The PDK used here is ASAP7 with modified .lib files: the timing, capacitance and power values were changed, while the .lef, .gds and wire RC files are unchanged. All results below are for the modified .lib, and differ from what the original PDK gives.

[src/rtl/clk_switch_ctrl.sv]
// Sequencing controller for the glitch-free two-source clock mux: drives sel,
// confirms the old gate closed and the new gate opened, and times out stalled phases.
module clk_switch_ctrl #(
  parameter int SYNC_STAGES = 2,
  parameter int TIMEOUT_W   = 8,
  parameter int TIMEOUT     = 200
) (
  input  logic clk,
  input  logic rst_n,
  input  logic req_vld,
  input  logic req_src,
  output logic req_rdy,
  input  logic en1_st,
  input  logic en2_st,
  output logic sel,
  output logic cur_src,
  output logic busy,
  output logic done,
  output logic err
);

  typedef enum logic [1:0] {
    IDLE     = 2'd0,
    WAIT_OFF = 2'd1,
    WAIT_ON  = 2'd2
  } state_t;

  localparam logic [TIMEOUT_W-1:0] CNT_LAST = TIMEOUT_W'(TIMEOUT - 1);

  state_t                 state_q, state_d;
  logic [SYNC_STAGES-1:0] en1_sync_q, en2_sync_q;
  logic [TIMEOUT_W-1:0]   cnt_q, cnt_d;
  logic                   tgt_q, tgt_d;
  logic                   sel_q, sel_d;
  logic                   cur_src_q, cur_src_d;
  logic                   done_q, done_d;
  logic                   err_q, err_d;
  logic                   en1_s, en2_s;
  logic                   old_on, new_on, cnt_last;

  assign en1_s    = en1_sync_q[SYNC_STAGES-1];
  assign en2_s    = en2_sync_q[SYNC_STAGES-1];
  assign old_on   = cur_src_q ? en1_s : en2_s;
  assign new_on   = tgt_q ? en1_s : en2_s;
  assign cnt_last = (cnt_q == CNT_LAST);

  // Reset lands in WAIT_ON targeting clk2, so boot confirms clk2 is gated on.
  always_ff @(posedge clk or negedge rst_n) begin
    if (!rst_n) begin
      state_q    <= WAIT_ON;
      en1_sync_q <= '0;
      en2_sync_q <= '0;
      cnt_q      <= '0;
      tgt_q      <= 1'b0;
      sel_q      <= 1'b0;
      cur_src_q  <= 1'b0;
      done_q     <= 1'b0;
      err_q      <= 1'b0;
    end else begin
      state_q    <= state_d;
      en1_sync_q <= {en1_sync_q[SYNC_STAGES-2:0], en1_st};
      en2_sync_q <= {en2_sync_q[SYNC_STAGES-2:0], en2_st};
      cnt_q      <= cnt_d;
      tgt_q      <= tgt_d;
      sel_q      <= sel_d;
      cur_src_q  <= cur_src_d;
      done_q     <= done_d;
      err_q      <= err_d;
    end
  end

  // Exit conditions are tested before the timeout so a late exit still wins.
  always_comb begin
    state_d   = state_q;
    cnt_d     = cnt_q;
    tgt_d     = tgt_q;
    sel_d     = sel_q;
    cur_src_d = cur_src_q;
    done_d    = 1'b0;
    err_d     = 1'b0;
    case (state_q)
      IDLE: begin
        if (req_vld) begin
          if (req_src == cur_src_q) begin
            done_d = 1'b1;
          end else begin
            sel_d   = req_src;
            tgt_d   = req_src;
            cnt_d   = '0;
            state_d = WAIT_OFF;
          end
        end
      end
      WAIT_OFF: begin
        if (!old_on) begin
          cnt_d   = '0;
          state_d = WAIT_ON;
        end else if (cnt_last) begin
          cnt_d   = '0;
          err_d   = 1'b1;
          state_d = IDLE;
        end else begin
          cnt_d = cnt_q + TIMEOUT_W'(1);
        end
      end
      WAIT_ON: begin
        if (new_on) begin
          cnt_d     = '0;
          cur_src_d = tgt_q;
          done_d    = 1'b1;
          state_d   = IDLE;
        end else if (cnt_last) begin
          cnt_d   = '0;
          err_d   = 1'b1;
          state_d = IDLE;
        end else begin
          cnt_d = cnt_q + TIMEOUT_W'(1);
        end
      end
      default: begin
        state_d = IDLE;
      end
    endcase
  end

  always_comb begin
    req_rdy = (state_q == IDLE);
    busy    = (state_q != IDLE);
    sel     = sel_q;
    cur_src = cur_src_q;
    done    = done_q;
    err     = err_q;
  end

endmodule

[config.mk]
export PLATFORM = asap7
export DESIGN_NAME = clk_switch_ctrl
export DESIGN_NICKNAME = d
export VERILOG_FILES = /design/src/rtl/clk_switch_ctrl.sv
export SDC_FILE = /design/constraint.sdc
export NUM_CORES = 1
export LEC_CHECK = 0
export ABC_AREA = 1
export BUFFER_PORTS_ARGS = -buffer_cell BUFx4_ASAP7_75t_R
export CORE_AREA = 1.2 1.2 7.7 7.9
export CORNER = WC
export DETAILED_ROUTE_END_ITERATION = 12
export DIE_AREA = 0 0 8.9 9.1
export GPL_ROUTABILITY_DRIVEN = 0
export SYNTH_ARGS = -nofsm -noshare
export SYNTH_HDL_FRONTEND = slang
export SYNTH_SLANG_ARGS = --single-unit
export TNS_END_PERCENT = 50
export WC_NLDM_LIB_FILES = /design/modified/asap7sc7p5t_AO_RVT_SS_nldm_211120.lib /design/modified/asap7sc7p5t_INVBUF_RVT_SS_nldm_220122.lib /design/modified/asap7sc7p5t_OA_RVT_SS_nldm_211120.lib /design/modified/asap7sc7p5t_SIMPLE_RVT_SS_nldm_211120.lib /design/modified/asap7sc7p5t_SEQ_RVT_SS_nldm_220123.lib
[constraint.sdc]
# times in ps, capacitances in fF
create_clock -name clk -period 525 [get_ports clk]
set_clock_uncertainty 20 [all_clocks]
set_input_delay 78.75 -clock clk [delete_from_list [all_inputs] [get_ports clk]]
set_output_delay 78.75 -clock clk [all_outputs]
set_load 2 [all_outputs]
[asap7_excerpts/config.mk]
# Some lines of asap7/config.mk
# The design's config.mk overrides what is set with ?=.
export DONT_USE_CELLS          = *x1p*_ASAP7* *xp*_ASAP7*
export DONT_USE_CELLS          += SDF* ICG*
export IO_PLACER_H             ?= M4
export IO_PLACER_V             ?= M5
export MIN_ROUTING_LAYER       ?= M2
export MIN_CLK_ROUTING_LAYER   ?= M4
export MAX_ROUTING_LAYER       ?= M7
[asap7_excerpts/tech.lef]
# Some lines of asap7/lef/asap7_tech_1x_201209.lef
LAYER M2
  TYPE ROUTING ;
  DIRECTION HORIZONTAL ;
  WIDTH 0.018 ;
  PITCH 0.045 0.036 ;
END M2
LAYER M3
  TYPE ROUTING ;
  DIRECTION VERTICAL ;
  PITCH 0.036 ;
  WIDTH 0.018 ;
END M3
LAYER M4
  TYPE ROUTING ;
  DIRECTION HORIZONTAL ;
  PITCH 0.048 ;
  WIDTH 0.024 ;
END M4
LAYER M5
  TYPE ROUTING ;
  DIRECTION VERTICAL ;
  PITCH 0.048 ;
  WIDTH 0.024 ;
END M5
LAYER M6
  TYPE ROUTING ;
  DIRECTION HORIZONTAL ;
  PITCH 0.064 ;
  WIDTH 0.032 ;
END M6
LAYER M7
  TYPE ROUTING ;
  DIRECTION VERTICAL ;
  PITCH 0.064 ;
  WIDTH 0.032 ;
  TYPE ROUTING ;
  DIRECTION VERTICAL ;
END M7
# Some lines of asap7/lef/asap7sc7p5t_28_R_1x_220121a.lef
SITE asap7sc7p5t
  CLASS CORE ;
  SIZE 0.054 BY 0.270 ;
END asap7sc7p5t
[asap7_excerpts/setRC.tcl]
# Some lines of asap7/setRC.tcl
# Resistance in kohm and capacitance in fF, per um of wire. Final timing uses extracted values instead.
set_layer_rc -layer M2 -resistance 4.62311E-02 -capacitance 1.84542E-01
set_layer_rc -layer M3 -resistance 3.63251E-02 -capacitance 1.53955E-01
set_layer_rc -layer M4 -resistance 2.03083E-02 -capacitance 1.89434E-01
set_layer_rc -layer M5 -resistance 1.93005E-02 -capacitance 1.71593E-01
set_layer_rc -layer M6 -resistance 1.18619E-02 -capacitance 1.76146E-01
set_layer_rc -layer M7 -resistance 1.25311E-02 -capacitance 1.47030E-01
set_wire_rc -signal -resistance 3.23151E-02 -capacitance 1.73323E-01
set_wire_rc -clock -resistance 5.13971E-02 -capacitance 1.44549E-01
[asap7_excerpts/modified/cells.lib]
/* modified .lib (not the original values) */
/* Excerpt of the modified library that the flow read. Cells: for some kinds of gate, the type with
   the most total area after synthesis of the first run. Some cells of the worst setup path after
   layout of the first run are included. Delay tables are given for some arcs of that path, cut to
   the rows and columns near its slews and loads. The other tables are samples, cut to their first
   index points. Units and nominal conditions, the same in each file, are given once. Everything
   else is left out. */
/* /design/modified/asap7sc7p5t_AO_RVT_SS_nldm_211120.lib (modified) */
library (asap7sc7p5t_AO_RVT_SS_nldm_211120) {
  delay_model : table_lookup;
  capacitive_load_unit (1,ff);
  leakage_power_unit : "1pW";
  time_unit : "1ps";
  voltage_unit : "1V";
  nom_voltage : 0.63;
  lu_table_template (delay_template_7x7_x1) {
    variable_1 : input_net_transition;
    variable_2 : total_output_net_capacitance;
  }
  cell (AO21x1_ASAP7_75t_R) {
    area : 0.08748;
    leakage_power () {
      value : 1308.37;
    }
    pin (Y) {
      direction : output;
      function : "(A1 * A2) + (B)";
      timing () {
        related_pin : "A1";
        timing_sense : positive_unate;
        timing_type : combinational;
        cell_rise (delay_template_7x7_x1) {
          index_1 ("5, 10");
          index_2 ("0.72, 1.44, 2.88");
          values ( \
            "25.5116, 30.9403, 40.9421", \
            "26.8171, 32.249, 42.2494" \
          );
        }
      }
    }
    pin (A1) {
      direction : input;
      capacitance : 0.663713;
    }
    pin (A2) {
      direction : input;
      capacitance : 0.681445;
    }
    pin (B) {
      direction : input;
      capacitance : 0.682592;
    }
  }
}
/* /design/modified/asap7sc7p5t_INVBUF_RVT_SS_nldm_220122.lib (modified) */
library (asap7sc7p5t_INVBUF_RVT_SS_nldm_211120) {
  lu_table_template (delay_template_7x7_x1) {
    variable_1 : input_net_transition;
    variable_2 : total_output_net_capacitance;
  }
  cell (BUFx3_ASAP7_75t_R) {
    area : 0.08748;
    leakage_power () {
      value : 1669.02;
    }
    pin (Y) {
      direction : output;
      function : "A";
    }
    pin (A) {
      direction : input;
      capacitance : 0.658232;
    }
  }
  cell (BUFx4_ASAP7_75t_R) {
    area : 0.10206;
    pin (Y) {
      direction : output;
      function : "A";
      timing () {
        related_pin : "A";
        timing_sense : positive_unate;
        timing_type : combinational;
        cell_fall (delay_template_7x7_x1) {
          index_1 ("5, 10, 20, 40");
          index_2 ("2.88, 5.76, 11.52");
          values ( \
            "44.1269, 50.2899, 60.2086", \
            "45.8977, 52.0579, 62.0198", \
            "49.7818, 55.9532, 65.9341", \
            "58.0699, 64.1759, 74.1541" \
          );
        }
      }
    }
    pin (A) {
      direction : input;
      capacitance : 0.572751;
    }
  }
  cell (INVx1_ASAP7_75t_R) {
    area : 0.04374;
    leakage_power () {
      value : 438.438;
    }
    pin (Y) {
      direction : output;
      function : "!A";
    }
    pin (A) {
      direction : input;
      capacitance : 0.665581;
    }
  }
  cell (INVx2_ASAP7_75t_R) {
    area : 0.05832;
    pin (Y) {
      direction : output;
      function : "!A";
      timing () {
        related_pin : "A";
        timing_sense : negative_unate;
        timing_type : combinational;
        cell_fall (delay_template_7x7_x1) {
          index_1 ("20, 40, 80");
          index_2 ("1.44, 2.88");
          values ( \
            "8.99499, 11.9251", \
            "12.132, 16.2111", \
            "16.3773, 22.1739" \
          );
        }
      }
    }
    pin (A) {
      direction : input;
      capacitance : 1.27576;
    }
  }
}
/* /design/modified/asap7sc7p5t_OA_RVT_SS_nldm_211120.lib (modified) */
library (asap7sc7p5t_OA_RVT_SS_nldm_211120) {
  lu_table_template (delay_template_7x7_x1) {
    variable_1 : input_net_transition;
    variable_2 : total_output_net_capacitance;
  }
  power_lut_template (power_template_7x7_x1) {
    variable_1 : input_transition_time;
    variable_2 : total_output_net_capacitance;
  }
  cell (OAI21x1_ASAP7_75t_R) {
    area : 0.11664;
    leakage_power () {
      value : 992.789;
    }
    pin (Y) {
      direction : output;
      function : "(!A1 * !A2) + (!B)";
      timing () {
        related_pin : "A1";
        timing_sense : negative_unate;
        timing_type : combinational;
        cell_rise (delay_template_7x7_x1) {
          index_1 ("5, 10, 20");
          index_2 ("0.72, 1.44");
          values ( \
            "13.9031, 18.2052", \
            "15.2011, 19.4827", \
            "17.9845, 22.277" \
          );
        }
      }
      internal_power () {
        related_pin : "B";
        when : "(!A1 * A2)";
        rise_power (power_template_7x7_x1) {
          index_1 ("5, 10, 20");
          index_2 ("0.72, 1.44");
          values ( \
            "0.226472, 0.229306", \
            "0.222447, 0.225274", \
            "0.217018, 0.220827" \
          );
        }
      }
    }
    pin (A1) {
      direction : input;
      capacitance : 0.904851;
    }
    pin (A2) {
      direction : input;
      capacitance : 0.769443;
    }
    pin (B) {
      direction : input;
      capacitance : 1.02745;
    }
  }
}
/* /design/modified/asap7sc7p5t_SIMPLE_RVT_SS_nldm_211120.lib (modified) */
library (asap7sc7p5t_SIMPLE_RVT_SS_nldm_211120) {
  lu_table_template (delay_template_7x7_x1) {
    variable_1 : input_net_transition;
    variable_2 : total_output_net_capacitance;
  }
  power_lut_template (power_template_7x7_x1) {
    variable_1 : input_transition_time;
    variable_2 : total_output_net_capacitance;
  }
  cell (AND2x2_ASAP7_75t_R) {
    area : 0.08748;
    leakage_power () {
      value : 1468;
    }
    pin (Y) {
      direction : output;
      function : "(A * B)";
      timing () {
        related_pin : "A";
        timing_sense : positive_unate;
        timing_type : combinational;
        cell_rise (delay_template_7x7_x1) {
          index_1 ("5, 10");
          index_2 ("1.44, 2.88");
          values ( \
            "21.2487, 25.5093", \
            "22.3195, 26.578" \
          );
        }
      }
    }
    pin (A) {
      direction : input;
      capacitance : 0.393796;
    }
    pin (B) {
      direction : input;
      capacitance : 0.431541;
    }
  }
  cell (NAND2x1_ASAP7_75t_R) {
    area : 0.08748;
    leakage_power () {
      value : 591.542;
    }
    pin (Y) {
      direction : output;
      function : "(!A) + (!B)";
      timing () {
        related_pin : "A";
        timing_sense : negative_unate;
        timing_type : combinational;
        cell_rise (delay_template_7x7_x1) {
          index_1 ("20, 40, 80, 160");
          index_2 ("1.44, 2.88, 5.76");
          values ( \
            "21.3527, 29.3521, 45.1645", \
            "27.6615, 35.7998, 51.2999", \
            "37.4169, 47.8748, 64.3345", \
            "50.9162, 65.1365, 87.4709" \
          );
        }
      }
      internal_power () {
        related_pin : "B";
        rise_power (power_template_7x7_x1) {
          index_1 ("5, 10");
          index_2 ("0.72, 1.44, 2.88");
          values ( \
            "0.137802, 0.142113, 0.145248", \
            "0.132143, 0.13754, 0.141278" \
          );
        }
      }
    }
    pin (A) {
      direction : input;
      capacitance : 0.841658;
    }
    pin (B) {
      direction : input;
      capacitance : 0.841244;
    }
  }
  cell (NOR2x1_ASAP7_75t_R) {
    area : 0.08748;
    leakage_power () {
      value : 1082.02;
    }
    pin (Y) {
      direction : output;
      function : "(!A * !B)";
      timing () {
        related_pin : "A";
        timing_sense : negative_unate;
        timing_type : combinational;
        cell_rise (delay_template_7x7_x1) {
          index_1 ("5, 10");
          index_2 ("0.72, 1.44, 2.88");
          values ( \
            "16.5942, 22.1278, 33.0743", \
            "18.5364, 24.1111, 35.1025" \
          );
        }
      }
    }
    pin (A) {
      direction : input;
      capacitance : 1.17526;
    }
    pin (B) {
      direction : input;
      capacitance : 1.19457;
    }
  }
  cell (OR3x1_ASAP7_75t_R) {
    area : 0.08748;
    leakage_power () {
      value : 757.096;
    }
    pin (Y) {
      direction : output;
      function : "(A) + (B) + (C)";
      timing () {
        related_pin : "A";
        timing_sense : positive_unate;
        timing_type : combinational;
        cell_rise (delay_template_7x7_x1) {
          index_1 ("5, 10, 20");
          index_2 ("0.72, 1.44");
          values ( \
            "14.4381, 18.0958", \
            "15.747, 19.4227", \
            "18.3573, 22.0135" \
          );
        }
      }
    }
    pin (A) {
      direction : input;
      capacitance : 0.565654;
    }
    pin (B) {
      direction : input;
      capacitance : 0.52623;
    }
    pin (C) {
      direction : input;
      capacitance : 0.526767;
    }
  }
  cell (TIEHIx1_ASAP7_75t_R) {
    area : 0.04374;
    leakage_power () {
      value : 0.756108;
    }
    pin (H) {
      direction : output;
      function : "1";
    }
  }
  cell (XOR2x2_ASAP7_75t_R) {
    area : 0.16038;
    leakage_power () {
      value : 2106.58;
    }
    pin (Y) {
      direction : output;
      function : "(A * !B) + (!A * B)";
      timing () {
        related_pin : "A";
        timing_sense : positive_unate;
        timing_type : combinational;
        when : "!B";
        cell_rise (delay_template_7x7_x1) {
          index_1 ("5, 10");
          index_2 ("1.44, 2.88");
          values ( \
            "25.5933, 30.3238", \
            "26.7218, 31.4422" \
          );
        }
      }
    }
    pin (A) {
      direction : input;
      capacitance : 1.09296;
    }
    pin (B) {
      direction : input;
      capacitance : 1.16249;
    }
  }
}
/* /design/modified/asap7sc7p5t_SEQ_RVT_SS_nldm_220123.lib (modified) */
library (asap7sc7p5t_SEQ_RVT_SS_nldm_220123) {
  lu_table_template (delay_template_7x7) {
    variable_1 : input_net_transition;
    variable_2 : total_output_net_capacitance;
  }
  power_lut_template (passive_power_template_7x1) {
    variable_1 : input_transition_time;
  }
  cell (DFFASRHQNx1_ASAP7_75t_R) {
    area : 0.37908;
    leakage_power () {
      value : 3003.29;
    }
    pin (QN) {
      direction : output;
      function : "IQN";
      timing () {
        related_pin : "CLK";
        timing_sense : non_unate;
        timing_type : rising_edge;
        cell_fall (delay_template_7x7) {
          index_1 ("40, 80");
          index_2 ("2.88, 5.76, 11.52");
          values ( \
            "133.799, 157.41, 195.034", \
            "146.51, 170.145, 207.775" \
          );
        }
      }
    }
    pin (CLK) {
      direction : input;
      capacitance : 0.516439;
      internal_power () {
        when : "(!D * !RESETN * !SETN * !QN)";
        rise_power (passive_power_template_7x1) {
          index_1 ("5, 10");
          values ( \
            "0.169814, 0.168557" \
          );
        }
      }
    }
    pin (D) {
      direction : input;
      capacitance : 0.628095;
    }
    pin (RESETN) {
      direction : input;
      capacitance : 0.83779;
    }
    pin (SETN) {
      direction : input;
      capacitance : 1.22143;
    }
    ff (IQN,IQNN) {
      clear : "!SETN";
      clocked_on : "CLK";
      next_state : "!D";
      preset : "!RESETN";
    }
  }
}
The following results are with the modified .lib, not the original.
# Use of the excerpt's cells after synthesis of the first run
[synth_cells_by_type] lib_cell="DFFASRHQNx1" count=18 area_um2=6.823
[synth_cells_by_type] lib_cell="OAI21x1" count=19 area_um2=2.216
[synth_cells_by_type] lib_cell="NAND2x1" count=14 area_um2=1.225
[synth_cells_by_type] lib_cell="XOR2x2" count=7 area_um2=1.123
[synth_cells_by_type] lib_cell="INVx1" count=22 area_um2=0.962
[synth_cells_by_type] lib_cell="AND2x2" count=7 area_um2=0.612
[synth_cells_by_type] lib_cell="NOR2x1" count=3 area_um2=0.262
[synth_cells_by_type] lib_cell="OR3x1" count=3 area_um2=0.262
[synth_cells_by_type] lib_cell="INVx2" count=3 area_um2=0.175
[synth_cells_by_type] lib_cell="AO21x1" count=1 area_um2=0.087
[synth_cells_by_type] lib_cell="BUFx3" count=1 area_um2=0.087
[synth_cells_by_type] lib_cell="TIEHIx1" count=1 area_um2=0.044
[synth_cells_by_type] lib_cell="types not in the excerpt (7)" count=14 area_um2=1.618
[synth_cells_by_type] lib_cell="all cells" count=113 area_um2=15.499

# Cell delays on the worst setup path of the routed design of the first run
# With extracted wires. A load is pins plus wire; the timer also models wire resistance, so a delay can differ from the table's value at that load.
[layout_path_start] kind="register to output" launch_clk_at_ps=74.2
[layout_arcs] lib_cell="DFFASRHQNx1" arc="CLK to QN" edge_in_out="rise to fall" input_wire_delay_ps=0.0 input_slew_ps=53.6 fanout=4 output_load_fF=2.89 cell_delay_ps=138.1 out_arrival_ps=212.3
[layout_arcs] lib_cell="NAND2x1" arc="A to Y" edge_in_out="fall to rise" input_wire_delay_ps=0.2 input_slew_ps=69.3 fanout=2 output_load_fF=2.13 cell_delay_ps=39.4 out_arrival_ps=251.9
[layout_arcs] lib_cell="INVx2" arc="A to Y" edge_in_out="rise to fall" input_wire_delay_ps=0.2 input_slew_ps=44.9 fanout=2 output_load_fF=1.88 cell_delay_ps=13.9 out_arrival_ps=266.0
[layout_arcs] lib_cell="BUFx4" arc="A to Y" edge_in_out="fall to fall" input_wire_delay_ps=0.1 input_slew_ps=14.8 fanout=1 output_load_fF=2.13 cell_delay_ps=46.1 out_arrival_ps=312.3
[layout_path_end] t_arrival_ps=312.4 required_ps=426.2 path_slack_ps=113.8

The following results are with the modified .lib, not the original.
==> impl_metrics.tcl, run 1 <==
set metrics [dict create \
    io_buffer_count 11 \
    power_density_mw_per_mm2 5150 \
    synth_comb_area_leader "simple AND/OR/NAND/NOR gates" \
    status "finished, final reports clean" \
    synth_most_common_cell "INVx1" \
    total_power_mw 0.0988 \
    dpl.hpwl_um 205 \
    first_pass_iters 3 \
    slew_violations 0 \
    p_comb_share_pct 53.8 \
    drive_gt1_share_pct 26.5 \
    p_int_mw 0.0528 \
    num_antenna_cells 0 \
    drtIter0Drc 3 \
    synth_cells 113 \
    cp-end-kind "primary output" \
    max_stage_delay_ps 138 \
    root_buffer "BUFx2" \
    yosys.area_share.simple_pct 24.3 \
    p_sw_mw 0.0458 \
    via_count 1000 \
    dpl_worst_slack_ps 173 \
    hp-class "input pin to flop" \
    crit_slowest_cell "DFFASRHQNx1" \
    clock_power_share_pct 16.1 \
    clkLatencyLatePin_ps 77 \
    cts_buffers 3 \
    antenna_left 0 \
    post_cts_resized 0 \
    nets 155 \
    syn_area_um2 15.5 \
    fin_tns_setup_ps 0 \
    maxCapViolations 0 \
    finalSetupViolCount 0 \
    total_leakage_power_nw 115 \
    yosysSeqAreaShare_pct 44.0 \
    die_h_um 9.10 \
    routed_wl_um 245 \
    globalRoute.totalOverflow 0 \
    rows 24 \
    yosys.cell_types.count 19 \
    initial_core_util_pct 37.2 \
    synth_top_area_share_pct 44.0 \
    worst_slew_pin_slew_ps 93.3 \
    viasPerCell 5.13 \
    switching_share_pct 46.4 \
    netlist_top_cells_area "DFFASRHQNx1 44%, OAI21x1 14%, NAND2x1 7.9%, XOR2x2 7.2%, INVx1 6.2%" \
    syn-mean-instance-area_um2 0.137 \
    h-tree-depth 1 \
    setup_ws_ps 114 \
    crit_path_start_kind "flop" \
    yosys_warnings 1 \
    cts_tree "done" \
    synth_xor_area_share_pct 7.24 \
    cp_max_fo 4 \
    post-cts-setup-buffers 0 \
    routedWlPerCell_um 1.26 \
    arrival_ps 312 \
    period_minus_slack_ps 411 \
    ctsLongestPathBuffers 2 \
    yosys.area.top_type "DFFASRHQNx1" \
    rsz0062_at_grt "no" \
    cp.required_ps 426 \
    fmax_mhz 2430 \
    ys_async_sr_fraction_pct 100 \
    seq_power_share_pct 30.2 \
    report.final.hold_viol_count 0 \
    synth_commonest_cells "22 x INVx1, 19 x OAI21x1, 18 x DFFASRHQNx1" \
    finalCritPeriodShare_pct 78.3 \
    core_um2 41.6 \
    dieArea_um2 81.0 \
    track_usage_pct 4.10 \
    worstSetupPathType "flop to primary output" \
    grt_pass1_wl_um 415 \
    die_w_um 8.90 \
    synth_adder_area_share_pct 0 \
    relSlewSlack_pct 70.8 \
    syn_to_final_growth_pct 23.8 \
    ys_seq_elements 18 \
    ir_worst_vdd_uv 1120 \
    crit_path_cell_trace "NAND2x1 > INVx2 > BUFx4" \
    cts.sinks 18 \
    drc_errors 0 \
    synth_flop_cell "DFFASRHQNx1" \
    grt_pass1_vias 954 \
    synth_compound_area_share_pct 15.8 \
    ios 12 \
    grt_max_degree 19 \
    nFillCells 227 \
    path_clk_slew_ps 59 \
]
[path summary, 6_finish.rpt]
kind / from / endpoint / slack (ps) / cells past startpoint
hold reg to reg: en2_sync_q[0]$_DFF_PN0_ / en2_sync_q[1]$_DFF_PN0_ / 52 / 1
setup / recovery: state_q[0]$_DFFE_PN0P_ / req_rdy / 114 / 3
max in group asynchronous: rst_n / state_q[1]$_DFFE_PN1P_ / 383 / 3
setup reg to reg: cur_src$_DFFE_PN0P_ / cnt_q[5]$_DFFE_PN0P_ / 170 / 7
hold / removal: en1_st / en1_sync_q[0]$_DFF_PN0_ / 11 / 2
min in group asynchronous: rst_n / en1_sync_q[0]$_DFF_PN0_ / 28 / 3
[sequential cells by signal (all words and copies together), names as in the netlist]
name        cells
en2_sync_q      2
state_q         2
cur_src         1
done            1
cnt_q           8
err             1
en1_sync_q      2
sel             1
[power by group through the flow]
stage,combinational (mW),sequential [mW],clock (mW)
2_1_floorplan,0.0390,0.0299,0
3_3_place_gp,0.0525,0.0304,0
3_5_place_dp,0.0532,0.0305,0
4_1_cts,0.0537,0.0299,0.0162
5_1_grt,0.0565,0.0304,0.0173
6_report,0.0531,0.0298,0.0159
[cell type report]
type / instances / area, um^2 / share of cell area (%)
Timing Repair Buffer: 15 / 1.41 / 7.37
Inverter: 26 / 1.21 / 6.31
Tie cell: 18 / 0.787 / 4.10
Tap cell: 48 / 1.40 / 7.29
Clock buffer: 3 / 0.219 / 1.14
Multi-Input combinational cell: 67 / 7.33 / 38.2
Sequential cell: 18 / 6.82 / 35.6
[layer usage]
layer	GRT usage (%)	wire, um	vias to the layer above
M7	0	0	-
M4	1.12	24	8
M2	9.12	94	547
M1	-	-	397
M3	8.14	119	48
M6	0	0	0
M5	1.54	6	0
[cell families after synthesis]
kind of cell              Yosys count
AOI/OAI and AO/OA                  21
xor gates and xnor gates            7
buffers and inverters              27
DFF                                18
other                               1
and+or+nand+nor                    39
[cells in the final DEF, fill, tap and decap left out, types with 3 or more instances in the layout]
cell / synthesis / routed
AND2x2: 7 / 7
AND3x1: 5 / 5
BUFx2: 0 / 7
BUFx4: 0 / 11
DFFASRHQNx1: 18 / 18
INVx1: 22 / 22
INVx2: 3 / 3
NAND2x1: 14 / 14
NOR2x1: 3 / 3
OAI21x1: 19 / 19
OR3x1: 3 / 3
TIEHIx1: 1 / 18
XOR2x2: 7 / 7
[through the flow]
stage          instance area (um^2)  hold WS (ps)  cells  util (%)
2_1_floorplan                  16.2          9.48    130         -
3_3_place_gp                   18.7          53.4    188      44.9
3_5_place_dp                   18.7          54.0    188      44.9
4_1_cts                        19.1          3.19    194      45.9
5_1_grt                        19.2          5.13    195      46.1
6_report                       19.2          10.9    195      46.1
[worst max-delay path: cells and delay by family, from the launching register on]
family        cells  cell delay, ps
simple gates      1              39
flops             1             138
buf+inv           2              60
[repair_timing]
item,in CTS,in global routing
hold endpoints to repair,20,3
endpoints found under the setup margin,0,0
hold buffers,3,1
No activity file was read; power rests on OpenSTA's default activity.
==> inputs of run 2 (changes only) <==
--- a/config.mk
+++ b/config.mk
@@ -5,12 +5,12 @@
 export SDC_FILE = /design/constraint.sdc
 export NUM_CORES = 1
 export LEC_CHECK = 0
-export ABC_AREA = 1
+export ABC_AREA = 0
 export BUFFER_PORTS_ARGS = -buffer_cell BUFx4_ASAP7_75t_R
-export CORE_AREA = 1.2 1.2 7.7 7.9
+export CORE_AREA = 1.2 1.2 7.4 7.6
 export CORNER = WC
 export DETAILED_ROUTE_END_ITERATION = 12
-export DIE_AREA = 0 0 8.9 9.1
+export DIE_AREA = 0 0 8.6 8.8
 export GPL_ROUTABILITY_DRIVEN = 0
 export SYNTH_ARGS = -nofsm -noshare
 export SYNTH_HDL_FRONTEND = slang
==> constraint.sdc (replaced) <==
# times in ps, capacitances in fF
create_clock -name clk -period 360 [get_ports clk]
set_clock_uncertainty 20 [all_clocks]
set_input_delay 54 -clock clk [delete_from_list [all_inputs] [get_ports clk]]
set_output_delay 54 -clock clk [all_outputs]
set_load 2 [all_outputs]
The following results are with the modified .lib, not the original.
==> impl_metrics.tcl, run 2 <==
set metrics [dict create \
    num_antenna_cells 0 \
    ys_seq_elements 18 \
    violations "negative setup slack" \
    grt_pass1_vias 1008 \
    route.m4.wl_um 14 \
    synth_top_area_share_pct 48.8 \
    dr_wl_m3_um 124 \
    synth_xor_area_share_pct 2.29 \
    min_from "req_vld" \
    drc_errors 0 \
    report.final.hold_viol_count 0 \
    worst_slew_pin_slew_ps 157 \
    finalCritPeriodShare_pct 111 \
    ctsLongestPathBuffers 2 \
    synth_comb_area_leader "simple AND/OR/NAND/NOR gates" \
    ys_async_sr_fraction_pct 100 \
    crit_path_cell_trace "BUFx6f > NAND2x2 > INVx3 > OA22x2 > OR4x1 > NAND2x1 > OA211x2" \
    top_register "cnt_q" \
    crit_path_start_kind "flop" \
    synth_cells 98 \
    io_buffer_count 11 \
    maxCapViolations 0 \
    cp_max_fo 7 \
    power_density_mw_per_mm2 11200 \
    drtIter0Drc 25 \
    ir_worst_vdd_uv 3720 \
    place_area_um2 18.3 \
    yosysSeqAreaShare_pct 48.8 \
    synth_most_common_cell "DFFASRHQNx1" \
    nets 165 \
    drt-m2-wl_um 97 \
    synth_adder_area_share_pct 0 \
    utilization_pct 51.5 \
    routed_wl_um 244 \
    startpoint "state_q[0]$_DFFE_PN0P_" \
    arrival_ps 429 \
    crit_cells 7 \
    status "complete, but fails checks" \
    syn_to_final_growth_pct 40.8 \
    viasPerCell 5.06 \
    drive_gt1_share_pct 44.3 \
    root_buffer "BUFx2" \
    synth_commonest_cells "18 x DFFASRHQNx1, 16 x INVx1, 10 x AND3x1" \
    largest_reg_flops 8 \
    die_h_um 8.80 \
    crit_slowest_cell "DFFASRHQNx1" \
    routedWlPerCell_um 1.20 \
    path_buf_inv 2 \
    netlist_top_cells_area "DFFASRHQNx1 49%, AND3x1 6.3%, INVx1 5.0%, OA21x2 4.4%, BUFx6f 4.2%" \
    syn-mean-instance-area_um2 0.143 \
    rows 23 \
    rrSetupSlack_ps -39 \
    fmax_mhz 2510 \
    final_cell_mix "24 x BUFx2, 18 x DFFASRHQNx1, 18 x TIEHIx1" \
    path_clk_slew_ps 61 \
    total_leakage_power_nw 135 \
    h-tree-depth 1 \
    cp-end-kind "flop" \
    rsz0062_at_grt "yes" \
    cts_buffers 3 \
    clkLatencyLatePin_ps 79 \
    final_area_um2 19.7 \
    cts_tree "done" \
    max_stage_delay_ps 124 \
    synth_flop_cell "DFFASRHQNx1" \
    antenna_left 0 \
    yosys_warnings 1 \
    cts.sinks 18 \
    initial_core_util_pct 36.6 \
    hp-class "input pin to flop" \
    cp.required_ps 390 \
    grt_pass1_wl_um 414 \
    slew_violations 0 \
    dpl.hpwl_um 183 \
    core_um2 38.2 \
    setup.worst_path.end "cnt_q[5]$_DFFE_PN0P_" \
    syn_area_um2 14.0 \
    relSlewSlack_pct 50.8 \
    reg2reg_from "state_q[0]$_DFFE_PN0P_" \
    first_pass_iters 2 \
    synth_compound_area_share_pct 16.9 \
    dieArea_um2 75.7 \
    grt_max_degree 19 \
    via_count 1033 \
    worstSetupPathType "flop to flop" \
    yosys.area.top_type "DFFASRHQNx1" \
    min_delay_path_depth 3 \
    r2r-end "cnt_q[5]$_DFFE_PN0P_" \
    track_usage_pct 4.19 \
    yosys.cell_types.count 26 \
    mostFrequentLayoutCell "BUFx2" \
    r2r_cells 7 \
    setup_ws_ps -39.0 \
    globalRoute.totalOverflow 0 \
    finalSetupViolCount 12 \
    cp_top_family "flip-flops" \
    yosys.area_share.simple_pct 21.6 \
    period_minus_slack_ps 399 \
    die_w_um 8.60 \
    ios 12 \
]
-- run 2: worst min path at each step --
stage	end	slack [ps]
2_1_floorplan	state_q[1]$_DFFE_PN1P_	-15
3_3_place_gp	en1_sync_q[1]$_DFF_PN0_	54
3_5_place_dp	done$_DFF_PN0_	54
4_1_cts	done$_DFF_PN0_	4
5_1_grt	state_q[0]$_DFFE_PN0P_	0.4
6_report	done$_DFF_PN0_	5
-- run 2: through the flow --
step           power (mW)  hold slack [ps]  worst slack (ps)  instances  setup TNS [ps]
2_1_floorplan       0.136            -15.3             -57.3        115            -167
3_3_place_gp        0.174             53.6             -26.4        189            -117
3_5_place_dp        0.175             54.4             -35.1        189            -154
4_1_cts             0.216             3.81             -37.7        202            -317
5_1_grt             0.230            0.411             -47.8        204            -412
6_report            0.220             5.49             -39.0        204            -281
-- run 2: area by class of cell --
type | count | area [um^2]
repair buffers | 43 | 3.82
inverters | 18 | 0.860
tie cells | 18 | 0.787
fillers | 204 | 18.5
clock buffers | 4 | 0.335
multi-input cells | 57 | 5.72
flip-flops and latches | 18 | 6.82
well taps | 46 | 1.34
-- run 2: layer usage --
metal	up-vias	global-route usage [%]	share of wire (%)
M7	-	0	0
M6	0	0	0
M5	0	1.31	2.9
M4	11	1.44	5.7
M3	46	8.84	51
M2	554	8.70	40
M1	422	-	-
-- run 2: kinds of logic (layout without fill, tap and decap cells) --
logic type      after synthesis  after routing
compound gates               22             22
xor+xnor                      2              2
buf+inv                      22             65
flops                        18             18
other cells                   1             18
simple gates                 33             33
-- run 2: what timing repair did --
action / CTS / global route
setup buffers: 3 / 2
hold buffers: 6 / 0
pin swaps: 7 / 3
setup endpoints to repair: 12 / 13
gates resized for setup: 12 / 3
hold endpoints to repair: 20 / 0
-- run 2: power by group --
group          switching, mW  total [mW]  leakage [nW]  internal, mW
Combinational         0.0627       0.146           104        0.0829
Sequential           0.00676      0.0456          28.3        0.0388
Clock                 0.0162      0.0289          2.78        0.0127
Total                 0.0856       0.220           135         0.134
-- run 2: worst register-to-register path: cells and delay by family (launching register included) --
family / cells / stage delay (ps)
flip-flops: 1 / 124
AO/OA/AOI/OAI: 2 / 85
AND/OR/NAND/NOR: 3 / 86
buffers and inverters: 2 / 56
==> inputs of run 3 (changes only) <==
--- a/config.mk
+++ b/config.mk
@@ -6,11 +6,11 @@
 export NUM_CORES = 1
 export LEC_CHECK = 0
 export ABC_AREA = 0
-export BUFFER_PORTS_ARGS = -buffer_cell BUFx4_ASAP7_75t_R
 export CORE_AREA = 1.2 1.2 7.4 7.6
 export CORNER = WC
 export DETAILED_ROUTE_END_ITERATION = 12
 export DIE_AREA = 0 0 8.6 8.8
+export DONT_BUFFER_PORTS = 1
 export GPL_ROUTABILITY_DRIVEN = 0
 export SYNTH_ARGS = -nofsm -noshare
 export SYNTH_HDL_FRONTEND = slang
The following results are with the modified .lib, not the original.
==> impl_metrics.tcl, run 3 (synthesis results as in run 2) <==
set metrics [dict create \
    initial_core_util_pct 36.6 \
    clkLatencyLatePin_ps 78 \
    cts_tree "done" \
    p_sw_mw 0.0837 \
    globalRoute.totalOverflow 0 \
    crit_path_cell_trace "BUFx6f > NAND2x2 > INVx3 > OA22x2 > OR3x1 > XOR2x2 > AND2x2" \
    ios 12 \
    dieArea_um2 75.7 \
    path_clk_slew_ps 60 \
    relSlewSlack_pct 54.9 \
    slew_violations 0 \
    finalSetupViolCount 11 \
    clock_power_share_pct 13.9 \
    total_leakage_power_nw 124 \
    path_buf_inv 2 \
    cp_max_fo 7 \
    ctsLongestPathBuffers 2 \
    cp.required_ps 389 \
    r2r-end "cnt_q[7]$_DFFE_PN0P_" \
    cp-end-kind "flop" \
    io_buffer_count 0 \
    drtIter0Drc 7 \
    die_w_um 8.60 \
    track_usage_pct 4.29 \
    first_pass_iters 2 \
    top_register "cnt_q" \
    die_h_um 8.80 \
    crit_slowest_cell "DFFASRHQNx1" \
    p_int_mw 0.122 \
    worst_slew_pin_slew_ps 144 \
    setup_ws_ps -37.3 \
    root_buffer "BUFx2" \
    regArea_um2 6.82 \
    cts.sinks 18 \
    rrSetupSlack_ps -37 \
    hold_end "state_q[0]$_DFFE_PN0P_" \
    antenna_left 0 \
    seq_power_share_pct 22.0 \
    drc_errors 0 \
    routedWlPerCell_um 1.17 \
    rows 23 \
    multi_input_area_um2 5.72 \
    rsz0062_at_grt "yes" \
    crit_path_start_kind "flop" \
    r2r_cells 7 \
    crit_cells 7 \
    mostFrequentLayoutCell "BUFx2" \
    power_density_mw_per_mm2 10600 \
    nFillCells 193 \
    status "complete, but fails checks" \
    syn_to_final_growth_pct 38.2 \
    drive_gt1_share_pct 44.4 \
    violations "negative setup slack" \
    report.final.hold_viol_count 0 \
    grt_pass1_vias 979 \
    final_cell_mix "43 x BUFx2, 18 x DFFASRHQNx1, 18 x TIEHIx1" \
    via_count 1036 \
    nets 167 \
    grt_pass1_wl_um 413 \
    grt_max_degree 18 \
    core_um2 38.2 \
    reg2reg_from "state_q[0]$_DFFE_PN0P_" \
    arrival_ps 426 \
    routed_wl_um 241 \
    p_comb_share_pct 64.1 \
    cts_buffers 3 \
    hp-class "input pin to flop" \
    fin_cells 206 \
    fmax_mhz 2520 \
    dpl_worst_slack_ps -34.6 \
    cp_top_family "flip-flops" \
    dpl.hpwl_um 181 \
    h-tree-depth 1 \
    viasPerCell 5.03 \
    max_stage_delay_ps 124 \
    min_delay_path_depth 5 \
    period_minus_slack_ps 397 \
    largest_reg_flops 8 \
    place_inst 180 \
    num_antenna_cells 0 \
    worstSetupPathType "flop to flop" \
    finalCritPeriodShare_pct 110 \
    maxCapViolations 0 \
    switching_share_pct 40.7 \
    min_from "req_src" \
    ir_worst_vdd_uv 3420 \
]
## run 3: changes by cell type in the layout (fill, tap and decap cells not counted)
| cell | previous run | this run |
|---|---|---|
| BUFx4 | 9 | 0 |
| INVx1 | 14 | 15 |
| BUFx3 | 9 | 3 |
| INVx2 | 3 | 2 |
| BUFx6f | 4 | 2 |
| BUFx2 | 24 | 43 |
## run 3: power by group through the flow
stage | sequential (mW) | clock [mW] | combinational (mW)
floorplan | 0.0486 | 0 | 0.0873
global placement | 0.0463 | 0 | 0.117
detailed placement | 0.0465 | 0 | 0.118
CTS | 0.0453 | 0.0293 | 0.128
global route | 0.0459 | 0.0309 | 0.139
finish | 0.0452 | 0.0286 | 0.132
## run 3: cell type report
cell class                      instances  share of cell area (%)
Inverter                               18                    4.38
Clock buffer                            4                    1.74
Sequential cell                        18                    35.3
Tie cell                               18                    4.08
Timing Repair Buffer                   45                    18.0
Tap cell                               46                    6.94
Multi-Input combinational cell         57                    29.6
## run 3: layer usage
layer	global-route usage, %	wire [um]	up-vias	share of wire [%]
M5	1.02	6	0	2.5
M7	0	0	-	0
M6	0	0	0	0
M4	2.03	18	7	7.5
M3	9.13	124	40	51
M1	-	-	426	-
M2	8.59	91	563	38
## run 3: worst max-delay path by stage
| stage | from | end | slack, ps |
|---|---|---|---|
| floorplan | sel$_DFFE_PN0P_ | cnt_q[5]$_DFFE_PN0P_ | -57 |
| global placement | state_q[0]$_DFFE_PN0P_ | cnt_q[5]$_DFFE_PN0P_ | -28 |
| detailed placement | state_q[0]$_DFFE_PN0P_ | cnt_q[5]$_DFFE_PN0P_ | -35 |
| CTS | state_q[0]$_DFFE_PN0P_ | cnt_q[7]$_DFFE_PN0P_ | -40 |
| global route | state_q[0]$_DFFE_PN0P_ | cnt_q[7]$_DFFE_PN0P_ | -44 |
| finish | state_q[0]$_DFFE_PN0P_ | cnt_q[7]$_DFFE_PN0P_ | -37 |
## run 3: through the flow
stage | TNS [ps] | power, mW | cell area (um^2) | util [%] | hold WS (ps)
after floorplan | -167 | 0.136 | 14.7 | - | -15.3
after global placement | -149 | 0.163 | 17.3 | 45.3 | -13.1
after detailed placement | -177 | 0.165 | 17.3 | 45.3 | -13.3
after CTS | -286 | 0.202 | 19.2 | 50.2 | 1.38
after global routing | -367 | 0.216 | 19.3 | 50.5 | 19.6
final | -242 | 0.206 | 19.3 | 50.5 | 21.8
## run 3: what timing repair did
| action | 4_1_cts | 5_1_grt |
|---|---|---|
| endpoints found under the hold margin | 25 | 0 |
| resized for setup | 3 | 0 |
| setup endpoints to repair | 10 | 12 |
| pin swaps | 4 | 4 |
| setup buffers | 2 | 2 |
| hold buffers | 18 | 0 |
## run 3: worst min-delay path: cells and delay by family
kind / cells / cell delay [ps]
compound gates: 1 / 31
simple gates: 1 / 15
xor+xnor: 1 / 24
buf+inv: 2 / 36
